**src/rtl/glitch_monitor.sv**
```systemverilog
// Measures trigger-rise to glitch-rise delay and glitch high time in clk cycles.
// Both inputs share one synchroniser depth, so their relative timing is exact.
module glitch_monitor #(
  parameter int          CNT_WIDTH      = 32,
  parameter logic [31:0] TIMEOUT_CYCLES = 32'd240_000_000,
  parameter int          SYNC_STAGES    = 2
) (
  input  logic                 clk,
  input  logic                 rst,
  input  logic                 arm,
  input  logic                 trigger,
  input  logic                 glitch,
  output logic                 busy,
  output logic                 done,
  output logic                 timeout,
  output logic [CNT_WIDTH-1:0] delay_cycles,
  output logic [CNT_WIDTH-1:0] width_cycles
);

  typedef enum logic [2:0] {IDLE, ARMED, DELAY, WIDTH, DONE} state_t;

  // The abort limit is clamped to the counter range so a saturated counter still times out.
  localparam logic [63:0]          CNT_MAX    = (64'd1 << CNT_WIDTH) - 64'd1;
  localparam logic [63:0]          LIMIT_WIDE = ({32'd0, TIMEOUT_CYCLES} > CNT_MAX) ?
                                                CNT_MAX : {32'd0, TIMEOUT_CYCLES};
  localparam logic [CNT_WIDTH-1:0] LIMIT      = LIMIT_WIDE[CNT_WIDTH-1:0];
  localparam logic [CNT_WIDTH-1:0] ALL_ONES   = {CNT_WIDTH{1'b1}};
  localparam logic [CNT_WIDTH-1:0] ZERO       = {CNT_WIDTH{1'b0}};
  localparam logic [CNT_WIDTH-1:0] ONE        = {{(CNT_WIDTH-1){1'b0}}, 1'b1};

  state_t                 state, state_next;
  logic [CNT_WIDTH-1:0]   cnt, cnt_next, cnt_inc;
  logic [CNT_WIDTH-1:0]   delay_next, width_next;
  logic                   timeout_next;

  logic [SYNC_STAGES-1:0] trig_sync, glitch_sync;
  logic                   trig_prev, glitch_prev;
  logic                   trig_rise, glitch_rise, glitch_fall;

  always_ff @(posedge clk or posedge rst) begin
    if (rst) begin
      trig_sync   <= '0;
      glitch_sync <= '0;
      trig_prev   <= 1'b0;
      glitch_prev <= 1'b0;
      trig_rise   <= 1'b0;
      glitch_rise <= 1'b0;
      glitch_fall <= 1'b0;
    end else begin
      trig_sync   <= {trig_sync[SYNC_STAGES-2:0], trigger};
      glitch_sync <= {glitch_sync[SYNC_STAGES-2:0], glitch};
      trig_prev   <= trig_sync[SYNC_STAGES-1];
      glitch_prev <= glitch_sync[SYNC_STAGES-1];
      trig_rise   <= trig_sync[SYNC_STAGES-1] & ~trig_prev;
      glitch_rise <= glitch_sync[SYNC_STAGES-1] & ~glitch_prev;
      glitch_fall <= ~glitch_sync[SYNC_STAGES-1] & glitch_prev;
    end
  end

  always_ff @(posedge clk or posedge rst) begin
    if (rst) begin
      state        <= IDLE;
      cnt          <= ZERO;
      delay_cycles <= ZERO;
      width_cycles <= ZERO;
      timeout      <= 1'b0;
    end else begin
      state        <= state_next;
      cnt          <= cnt_next;
      delay_cycles <= delay_next;
      width_cycles <= width_next;
      timeout      <= timeout_next;
    end
  end

  assign cnt_inc = (cnt == ALL_ONES) ? cnt : cnt + ONE;

  // Entering DELAY or WIDTH loads 1, so a latched count equals the strobe-to-strobe distance.
  always_comb begin
    state_next   = state;
    cnt_next     = cnt;
    delay_next   = delay_cycles;
    width_next   = width_cycles;
    timeout_next = timeout;
    case (state)
      IDLE: ;
      ARMED: begin
        if (trig_rise && glitch_rise) begin
          state_next = WIDTH;
          delay_next = ZERO;
          cnt_next   = ONE;
        end else if (trig_rise) begin
          state_next = DELAY;
          cnt_next   = ONE;
        end else if (cnt >= LIMIT) begin
          state_next   = DONE;
          timeout_next = 1'b1;
          delay_next   = ALL_ONES;
        end else begin
          cnt_next = cnt_inc;
        end
      end
      DELAY: begin
        if (glitch_rise) begin
          state_next = WIDTH;
          delay_next = cnt;
          cnt_next   = ONE;
        end else if (cnt >= LIMIT) begin
          state_next   = DONE;
          timeout_next = 1'b1;
          delay_next   = ALL_ONES;
        end else begin
          cnt_next = cnt_inc;
        end
      end
      WIDTH: begin
        if (glitch_fall) begin
          state_next = DONE;
          width_next = cnt;
        end else if (cnt >= LIMIT) begin
          state_next   = DONE;
          timeout_next = 1'b1;
          width_next   = ALL_ONES;
        end else begin
          cnt_next = cnt_inc;
        end
      end
      DONE: ;
      default: state_next = IDLE;
    endcase
    // arm overrides any edge seen in the same cycle and restarts from a clean slate.
    if (arm) begin
      state_next   = ARMED;
      cnt_next     = ZERO;
      delay_next   = ZERO;
      width_next   = ZERO;
      timeout_next = 1'b0;
    end
  end

  assign busy = (state == ARMED) || (state == DELAY) || (state == WIDTH);
  assign done = (state == DONE);

endmodule

```
**config.mk**
```make
export PLATFORM = asap7
export DESIGN_NAME = glitch_monitor
export DESIGN_NICKNAME = d
export VERILOG_FILES = /design/src/rtl/glitch_monitor.sv
export SDC_FILE = /design/constraint.sdc
export NUM_CORES = 1
export LEC_CHECK = 0
export BUFFER_PORTS_ARGS = -buffer_cell BUFx2_ASAP7_75t_R
export CAP_MARGIN = 10
export CELL_PAD_IN_SITES_DETAIL_PLACEMENT = 1
export CELL_PAD_IN_SITES_GLOBAL_PLACEMENT = 2
export CORE_MARGIN = 1
export CORE_UTILIZATION = 44
export CORNER = BC
export CTS_CLUSTER_DIAMETER = 50
export DETAILED_ROUTE_END_ITERATION = 10
export PLACE_DENSITY_LB_ADDON = 0.3
export SLEW_MARGIN = 20
export SYNTH_ARGS = -nofsm -noshare
export SYNTH_HDL_FRONTEND = slang
export SYNTH_SLANG_ARGS = --single-unit
export TNS_END_PERCENT = 1
```
**constraint.sdc**
```tcl
# times in ps, capacitances in fF
create_clock -name clk -period 734 [get_ports clk]
set_input_delay 36.7 -clock clk [delete_from_list [all_inputs] [get_ports clk]]
set_output_delay 36.7 -clock clk [all_outputs]
set_load 3 [all_outputs]
```
==> results of run 1 <==
-- through the flow --
stage	hold slack, ps	cell area, um2	util (%)	power [uW]	cells
5_1_grt	3.507	94.25	51.51	322.0	786
4_1_cts	4.718	93.75	51.24	313.4	783
3_3_place_gp	31.81	91.26	49.87	185.3	761
3_5_place_dp	32.13	91.66	50.10	187.9	763
2_1_floorplan	26.73	86.26	-	180.8	631
6_report	6.009	94.25	51.51	311.2	786
-- tightest hold or removal path, stage by stage --
cell   delay, ps
BUFx2         10
BUFx2         12
BUFx2         12
-- cells by family (layout without fill, tap and decap cells) --
family	after synthesis	after routing	share of synthesized area [%]
AO/OA/AOI/OAI	142	142	23.69
flip-flops	109	109	50.68
other	1	109	0.05365
AND/OR/NAND/NOR	137	137	15.61
XOR/XNOR	7	7	1.377
buffers and inverters	127	182	8.584
-- registers in the layout, indices dropped and copies added, names as in the netlist --
name          cells
trig_prev         1
glitch_sync       2
delay_cycles     32
timeout           1
width_cycles     32
glitch_fall       1
glitch_prev       1
glitch_rise       1
trig_sync         2
trig_rise         1
state             3
cnt              32
-- final cells by class --
| cell class | instances | area, um2 |
|---|---|---|
| clock buffers | 12 | 1.443 |
| clock inverters | 4 | 0.3499 |
| fillers | 1204 | 88.73 |
| inverters | 83 | 3.645 |
| multi-input cells | 286 | 33.17 |
| flip-flops and latches | 109 | 41.32 |
| well taps | 100 | 2.916 |
| tie cells | 109 | 4.768 |
| repair buffers | 83 | 6.634 |
-- layout by cell type (no fill, tap or decap), types with 2 or more instances in the layout --
cell,instances
DFFASRHQNx1,109
TIEHIx1,109
INVx1,82
BUFx2,75
OR3x1,50
AO21x1,45
AOI22x1,32
AOI221x1,32
AND3x1,17
NOR2x1,16
AND2x2,15
OR4x1,13
BUFx4,9
OAI21x1,8
OA211x2,7
OR2x2,6
NAND2x1,6
OR5x1,6
OA21x2,5
AO32x1,4
XOR2x2,4
AOI21x1,3
NOR3x1,3
XNOR2x2,3
AOI211x1,3
BUFx8,3
BUFx10,3
BUFx3,3
AND4x1,2
AND5x1,2
OA31x2,2
INVx4,2
BUFx6f,2
-- power breakdown --
group          internal, uW  total (uW)  switching [uW]
clock                  51.5         127            75.4
combinational          14.7        46.5            31.8
sequential              132         138            5.62
total                   198         311             113
-- per-layer routing --
metal	up-vias	wire (um)	GRT usage [%]
M7	-	0	0
M6	0	0	0
M5	0	37	1.825
M4	46	112	2.141
M3	247	812	16.96
M2	3213	695	20.31
M1	2035	-	-
-- how the worst min path moves through the flow --
stage | to | start | depth (start not counted) | slack (ps)
2_1_floorplan | glitch_sync[0] | glitch | 0 | 27
3_3_place_gp | trig_sync[1] | trig_sync[0] | 1 | 32
3_5_place_dp | trig_sync[1] | trig_sync[0] | 1 | 32
4_1_cts | trig_sync[0] | trigger | 3 | 5
5_1_grt | glitch_sync[0] | glitch | 3 | 4
6_report | trig_sync[0] | trigger | 3 | 6
==> results.sh, run 1 <==
export IMPL_die_w_um=15.61
export IMPL_htreeDepth=3
export IMPL_status="complete, no violations"
export IMPL_antenna_cells=0
export IMPL_grt_pass1_wl_um=2688
export IMPL_grt_max_degree=67
export IMPL_place_hpwl_um=1114
export IMPL_drt_iter0_markers=187
export IMPL_cts_tree="done"
export IMPL_synth_warnings=1
export IMPL_cts_clk_slew_worst_paths_ps=24
export IMPL_worstPathMaxFanout=38
export IMPL_crit_buf_inv=2
export IMPL_globalplace_congestion=0.5245
export IMPL_fin_crit_sh_pct=54.87
export IMPL_layout_drive_gt1_share_pct=20.70
export IMPL_vdd_ir_drop_max_mv=0.9993
export IMPL_p_per_area_nw_per_um2=3302
export IMPL_final_nets=686
export IMPL_critPathCapture="width_cycles[25]"
export IMPL_die_h_um=15.61
export IMPL_vias=5541
export IMPL_die_area_um2=243.7
export IMPL_endpoint_kind="flop"
export IMPL_cpMostUsedCell="BUFx6f"
export IMPL_cts_buffers=9
export IMPL_yosysTopAreaCell="DFFASRHQNx1"
export IMPL_ios=72
export IMPL_post_cts_setup_buffers=0
export IMPL_detail_route_antenna_nets=0
export IMPL_r2r_start="cnt[18]"
export IMPL_netlist_instances=523
export IMPL_routedWlPerCell_um=2.109
export IMPL_routed_wl_um=1658
export IMPL_path_delay_family="simple AND/OR/NAND/NOR gates"
export IMPL_yosysSeqAreaShare_pct=50.68
export IMPL_rsz0062_at_grt="false"
export IMPL_holdBufCountCts=4
export IMPL_hold_path_class="input port to flop"
export IMPL_cts_max_path_buffers=2
export IMPL_drc=0
export IMPL_reg2reg_slack_ps=331
export IMPL_final_max_slew_viol_count=0
export IMPL_setup_viol=0
export IMPL_cp_required_ps=770
export IMPL_clock_latency_ps=51
export IMPL_final_setup_skew_ps=4.483
export IMPL_portBuffers=71
export IMPL_hold_viol=0
export IMPL_grt_use_total_pct=8.430
export IMPL_crit_start="cnt[18]"
export IMPL_initial_core_util_pct=44.56
export IMPL_r2r_end="width_cycles[25]"
export IMPL_cp_cell_sequence="OR5x1 -> NAND3x1 -> AO32x1 -> NOR2x1 -> AO21x1 -> BUFx6f -> BUFx6f -> AOI221x1"
export IMPL_cp_data_arrival_time_ps=439
export IMPL_synthFlopType="DFFASRHQNx1"
export IMPL_reg2reg_depth=8
export IMPL_cts_root_buf="BUFx4"
export IMPL_syn_cell_area_um2=81.53
export IMPL_grt_ovfl_total=0
export IMPL_ys_top_cells_by_count="109 x DFFASRHQNx1, 83 x INVx1, 50 x OR3x1"
export IMPL_ys_seq_elements=109
export IMPL_p_leak_uw=0.03907
export IMPL_yosysMostFrequentCell="DFFASRHQNx1"
export IMPL_cpMaxStageDelayCell="NOR2x1"
export IMPL_crit_type="flop to flop"
export IMPL_slowest_delay_ps=99
export IMPL_detailedPlace_worstSlack_ps=291.0
export IMPL_synthToLayoutAreaGrowth_pct=15.59
export IMPL_cp_start_kind="flop"
export IMPL_synth_cell_type_count=32
export IMPL_relSlewSlack_pct=26.52
export IMPL_via_per_inst=7.050
export IMPL_syn_avg_cell_area_um2=0.1559
export IMPL_clock_sinks=109
export IMPL_cp_depth=8
export IMPL_cts_resized=0
export IMPL_drv_cap=0
export IMPL_setup_tns_ps=0
export IMPL_synthArstFlopShare_pct=100.0
export IMPL_fp_coreArea_um2=183.0
export IMPL_grt_pass1_vias=5252
export IMPL_post_synth_top_area_fraction_pct=50.68
export IMPL_worst_pin_slew_ps=235.1
export IMPL_setup_ws_ps=331.3
export IMPL_yosys_top_cells_area="DFFASRHQNx1 51%, AOI221x1 8.0%, AOI22x1 5.7%"
export IMPL_max_clock_freq_mhz=2483
export IMPL_fin_crit_ps=402.7
export IMPL_dr_pass1_iters=4
export IMPL_rows=50
(Power assumes the default switching activity.)
==> run 2: changes to the inputs <==
- CORE_UTILIZATION: 44 -> 37
- clock period: 734 -> 343 ps (I/O delays scaled with it)
==> run 2 against run 1 <==
Compared with the run above:
- register-to-register slack got worse by 270 ps
- non-clock buffer count increased by 10
- design area increased by 0.59%
- worst setup slack got worse by 270 ps
- critical path depth decreased by 1
- critical path type unchanged
- critical endpoint is now width_cycles[30]
- largest cell class unchanged
- highest routed layer unchanged
==> results.sh, run 2 (synthesis results as in run 1) <==
export IMPL_status="complete, no violations"
export IMPL_p_leak_uw=0.03911
export IMPL_hold_depth=2
export IMPL_clock_sinks=109
export IMPL_die_h_um=16.84
export IMPL_grt_max_degree=46
export IMPL_worstPathMaxFanout=23
export IMPL_portBuffers=71
export IMPL_die_w_um=16.84
export IMPL_htreeDepth=3
export IMPL_dr_pass1_iters=3
export IMPL_hold_viol=0
export IMPL_layout_drive_gt1_share_pct=21.73
export IMPL_wl_m2_um=735
export IMPL_reg2reg_depth=7
export IMPL_hold_ws_ps=6.179
export IMPL_setup_tns_ps=0
export IMPL_fp_coreArea_um2=215.7
export IMPL_vdd_ir_drop_max_mv=2.405
export IMPL_cts_root_buf="BUFx4"
export IMPL_endpoint_kind="flop"
export IMPL_p_per_area_nw_per_um2=6833
export IMPL_setup_ws_ps=61.91
export IMPL_cpMaxStageDelayCell="DFFASRHQNx1"
export IMPL_relSlewSlack_pct=50.28
export IMPL_grt_ovfl_total=0
export IMPL_grt_use_total_pct=7.613
export IMPL_detailedPlace_worstSlack_ps=72.82
export IMPL_fin_crit_ps=281.1
export IMPL_finalCoreUtilization_pct=43.94
export IMPL_synthToLayoutAreaGrowth_pct=16.27
export IMPL_m4WireLength_um=106
export IMPL_wl_m3_um=867
export IMPL_cts_clk_slew_worst_paths_ps=22
export IMPL_drv_cap=0
export IMPL_hold_path_class="input port to flop"
export IMPL_ios=72
export IMPL_reg_top3="cnt: 32 flops, delay_cycles: 32 flops, width_cycles: 32 flops"
export IMPL_setup_viol=0
export IMPL_final_cell_mix="109 x DFFASRHQNx1, 109 x TIEHIx1, 82 x INVx1, 82 x BUFx2, 50 x OR3x1"
export IMPL_drt_iter0_markers=128
export IMPL_final_max_slew_viol_count=0
export IMPL_rows=54
export IMPL_cts_buffers=9
export IMPL_cp_cell_sequence="OR5x1 -> NAND3x1 -> AO32x1 -> NOR2x1 -> AO21x1 -> BUFx6f -> AOI221x1"
export IMPL_cp_data_arrival_time_ps=316
export IMPL_die_area_um2=283.7
export IMPL_initial_core_util_pct=37.79
export IMPL_crit_type="flop to flop"
export IMPL_rsz0062_at_grt="false"
export IMPL_routedWlPerCell_um=2.181
export IMPL_final_nets=696
export IMPL_fin_crit_sh_pct=81.95
export IMPL_detail_route_antenna_nets=0
export IMPL_post_cts_setup_buffers=0
export IMPL_globalplace_congestion=0.5414
export IMPL_cts_max_path_buffers=2
export IMPL_vias=5611
export IMPL_antenna_cells=0
export IMPL_final_setup_skew_ps=4.290
export IMPL_place_hpwl_um=1244
export IMPL_grt_pass1_vias=5391
export IMPL_cts_tree="done"
export IMPL_clock_latency_ps=50
export IMPL_routed_wl_um=1751
export IMPL_cp_start_kind="flop"
export IMPL_grt_pass1_wl_um=2794
export IMPL_max_clock_freq_mhz=3558
export IMPL_worst_pin_slew_ps=159.1
export IMPL_drc=0
export IMPL_via_per_inst=6.988
export IMPL_cp_required_ps=377
export IMPL_slowest_delay_ps=66
run 2: repair_timing:
action	4_1_cts	5_1_grt
hold buffers	9	0
endpoints found under the hold margin	15	0
resized for setup	0	0
run 2: where the power goes:
part / total [uW] / internal [uW] / switching (uW)
clock: 254 / 95.9 / 158
combinational: 99.4 / 30.8 / 68.5
sequential: 295 / 283 / 11.9
run 2: final cells by class:
cell class | count | area (um2)
fillers | 1349 | 120.9
flip-flops and latches | 109 | 41.32
multi-input cells | 286 | 33.17
repair buffers | 93 | 7.203
tie cells | 109 | 4.768
inverters | 83 | 3.645
well taps | 108 | 3.149
clock buffers | 12 | 1.298
clock inverters | 3 | 0.2479
run 2: critical path, delay by kind of cell (launching register included):
kind	cells	cell delay, ps
buf+inv	1	30
simple gates	3	65
compound gates	3	84
flops	1	66
run 2: per-layer routing:
metal | vias to the layer above | global-route usage [%] | share of wire (%)
M7 | - | 0 | 0
M6 | 0 | 0 | 0
M5 | 0 | 2.123 | 2.3
M4 | 47 | 1.718 | 6.1
M3 | 251 | 15.18 | 50
M2 | 3259 | 18.21 | 42
M1 | 2054 | - | -
run 2: path summary, 6_finish.rpt:
kind | from | to | slack (ps)
max | cnt[18] | width_cycles[30] | 62
min | arm | width_cycles[18] | 6
max reg2reg | cnt[18] | width_cycles[30] | 62
min reg2reg | trig_sync[0] | trig_sync[1] | 32
max in group asynchronous | rst | cnt[0] | 246
min in group asynchronous | rst | delay_cycles[21] | 10
run 2: metrics by stage:
| step | power [uW] | instance area, um2 | cells |
|---|---|---|---|
| 2_1_floorplan | 386.8 | 86.26 | 631 |
| 3_5_place_dp | 401.3 | 92.60 | 779 |
| 4_1_cts | 652.1 | 94.80 | 803 |
| 6_report | 647.7 | 94.80 | 803 |
| 3_3_place_gp | 398.2 | 92.45 | 778 |
| 5_1_grt | 671.6 | 94.80 | 803 |
==> run 3: changes to the inputs <==
- CORE_UTILIZATION: 37 -> 41
- clock period: 343 -> 290 ps (I/O delays scaled with it)
==> run 3 against run 2 <==
Compared with the run above:
- clock power grew 28%
- sequential power grew 17%
- power rose by 23%
- largest power group unchanged
- first-iteration DRC count rose by 19%
- critical path type unchanged
- clock skew rose by 0.30 ps
- clock-buffer cell count unchanged
- cell count grew 1.0%
- via count up 0.62%
- highest routed layer unchanged
==> results.sh, run 3 (synthesis results as in run 1) <==
export IMPL_status="complete, no violations"
export IMPL_path_delay_family="simple AND/OR/NAND/NOR gates"
export IMPL_wl_m3_um=876
export IMPL_fin_area_um2=96.11
export IMPL_final_setup_skew_ps=4.587
export IMPL_drv_cap=0
export IMPL_cts_clk_slew_worst_paths_ps=23
export IMPL_clock_latency_ps=51
export IMPL_crit_buf_inv=1
export IMPL_switching_share_pct=35.99
export IMPL_grt_max_degree=70
export IMPL_relSlewSlack_pct=52.83
export IMPL_grt_ovfl_total=0
export IMPL_cts_max_path_buffers=2
export IMPL_hold_viol=0
export IMPL_drc=0
export IMPL_rsz0062_at_grt="false"
export IMPL_hold_path_class="input port to asynchronous set/reset pin"
export IMPL_reg2reg_slack_ps=26
export IMPL_p_comb_share_pct=16.1
export IMPL_cp_cell_sequence="OR5x1 -> NAND3x1 -> AO32x1 -> BUFx3 -> OR3x1 -> OR2x2 -> AND3x1"
export IMPL_portBuffers=71
export IMPL_via_per_inst=6.962
export IMPL_intPower_uw=509.9
export IMPL_cp_start_kind="flop"
export IMPL_globalplace_congestion=0.5402
export IMPL_grt_pass1_wl_um=2828
export IMPL_grt_pass1_vias=5348
export IMPL_fin_crit_sh_pct=91.20
export IMPL_dpl_cell_area_um2=93.59
export IMPL_grt_use_total_pct=8.367
export IMPL_die_area_um2=259.2
export IMPL_initial_core_util_pct=42.17
export IMPL_wl_m2_um=707
export IMPL_fp_coreArea_um2=193.3
export IMPL_m4WireLength_um=130
export IMPL_fin_crit_ps=264.5
export IMPL_crit_type="flop to flop"
export IMPL_pwr_share_seq_pct=43.2
export IMPL_die_w_um=16.10
export IMPL_cpMaxStageDelayCell="DFFASRHQNx1"
export IMPL_slowest_delay_ps=67
export IMPL_clock_sinks=109
export IMPL_reg_top3="cnt: 32 flops, delay_cycles: 32 flops, width_cycles: 32 flops"
export IMPL_cp_data_arrival_time_ps=304
export IMPL_routedWlPerCell_um=2.166
export IMPL_cts_tree="done"
export IMPL_routed_wl_um=1757
export IMPL_synthToLayoutAreaGrowth_pct=17.88
export IMPL_p_leak_uw=0.04105
export IMPL_die_h_um=16.10
export IMPL_cts_root_buf="BUFx4"
export IMPL_cts_buffers=9
export IMPL_reg2reg_depth=7
export IMPL_vias=5646
export IMPL_worst_pin_slew_ps=151.0
export IMPL_final_nets=709
export IMPL_worstPathMaxFanout=13
export IMPL_r2r_start="cnt[18]"
export IMPL_place_hpwl_um=1224
export IMPL_post_cts_setup_buffers=0
export IMPL_endpoint_kind="flop"
export IMPL_clock_power_share_pct=40.7
export IMPL_setup_tns_ps=0
export IMPL_p_per_area_nw_per_um2=8289
export IMPL_drt_iter0_markers=152
export IMPL_holdBufCountCts=10
export IMPL_cts_resized=0
export IMPL_ios=72
export IMPL_rows=51
export IMPL_antenna_cells=0
export IMPL_max_clock_freq_mhz=3781
export IMPL_dr_pass1_iters=4
export IMPL_detail_route_antenna_nets=0
export IMPL_cp_required_ps=330
export IMPL_final_cell_mix="109 x DFFASRHQNx1, 109 x TIEHIx1, 82 x INVx1, 82 x BUFx2, 50 x OR3x1"
export IMPL_layout_drive_gt1_share_pct=23.27
export IMPL_r2r_end="cnt[22]"
export IMPL_htreeDepth=3
export IMPL_final_max_slew_viol_count=0
export IMPL_setup_viol=0
export IMPL_vdd_ir_drop_max_mv=3.077
export IMPL_p_switching_uw=286.7
run 3: changes by cell type in the layout (fill, tap and decap cells not counted):
cell    change
INVx4       +1
BUFx12      +1
BUFx3      +10
BUFx6f      +2
run 3: worst max path at each step:
stage | start | to | slack, ps | cells after the start
after floorplan | cnt[3] | cnt[16] | 50 | 6
after global placement | cnt[18] | cnt[22] | 33 | 7
after detailed placement | cnt[18] | cnt[22] | 30 | 7
after CTS | cnt[18] | cnt[22] | 27 | 7
after global routing | cnt[18] | cnt[22] | 19 | 7
final | cnt[18] | cnt[22] | 26 | 7
run 3: metrics by stage:
step	hold WS, ps	setup slack (ps)	power [uW]	std cells	utilization (%)
floorplan	4.528	50.22	457.5	631	-
global placement	15.69	33.13	478.5	785	48.41
detailed placement	15.62	29.76	480.3	785	48.41
CTS	0.7000	26.81	802.2	811	49.71
global route	0.1671	18.98	823.9	811	49.71
finish	0.7117	25.53	796.6	811	49.71
run 3: worst reg2reg max path: cells and delay by family, from the launching register on:
family / cells / stage delay [ps]
compound gates: 1 / 25
buf+inv: 1 / 24
flops: 1 / 67
simple gates: 5 / 140
run 3: layout make-up:
cell class / instances / area [um2]
fillers: 1253 / 97.22
flip-flops and latches: 109 / 41.32
multi-input cells: 286 / 33.17
repair buffers: 106 / 8.442
tie cells: 109 / 4.768
inverters: 83 / 3.645
well taps: 102 / 2.974
clock buffers: 12 / 1.458
clock inverters: 4 / 0.3353
run 3: power by group through the flow:
stage / clock (uW) / sequential [uW] / combinational (uW)
2_1_floorplan: 0 / 353 / 104
3_3_place_gp: 0 / 355 / 123
3_5_place_dp: 0 / 356 / 125
4_1_cts: 330 / 344 / 128
5_1_grt: 344 / 345 / 135
6_report: 324 / 344 / 128
run 3: per-layer routing:
layer	global-route usage [%]	share of wire (%)
M2	20.24	40
M3	16.55	50
M4	2.319	7.4
M5	1.876	2.4
M6	0	0
M7	0	0
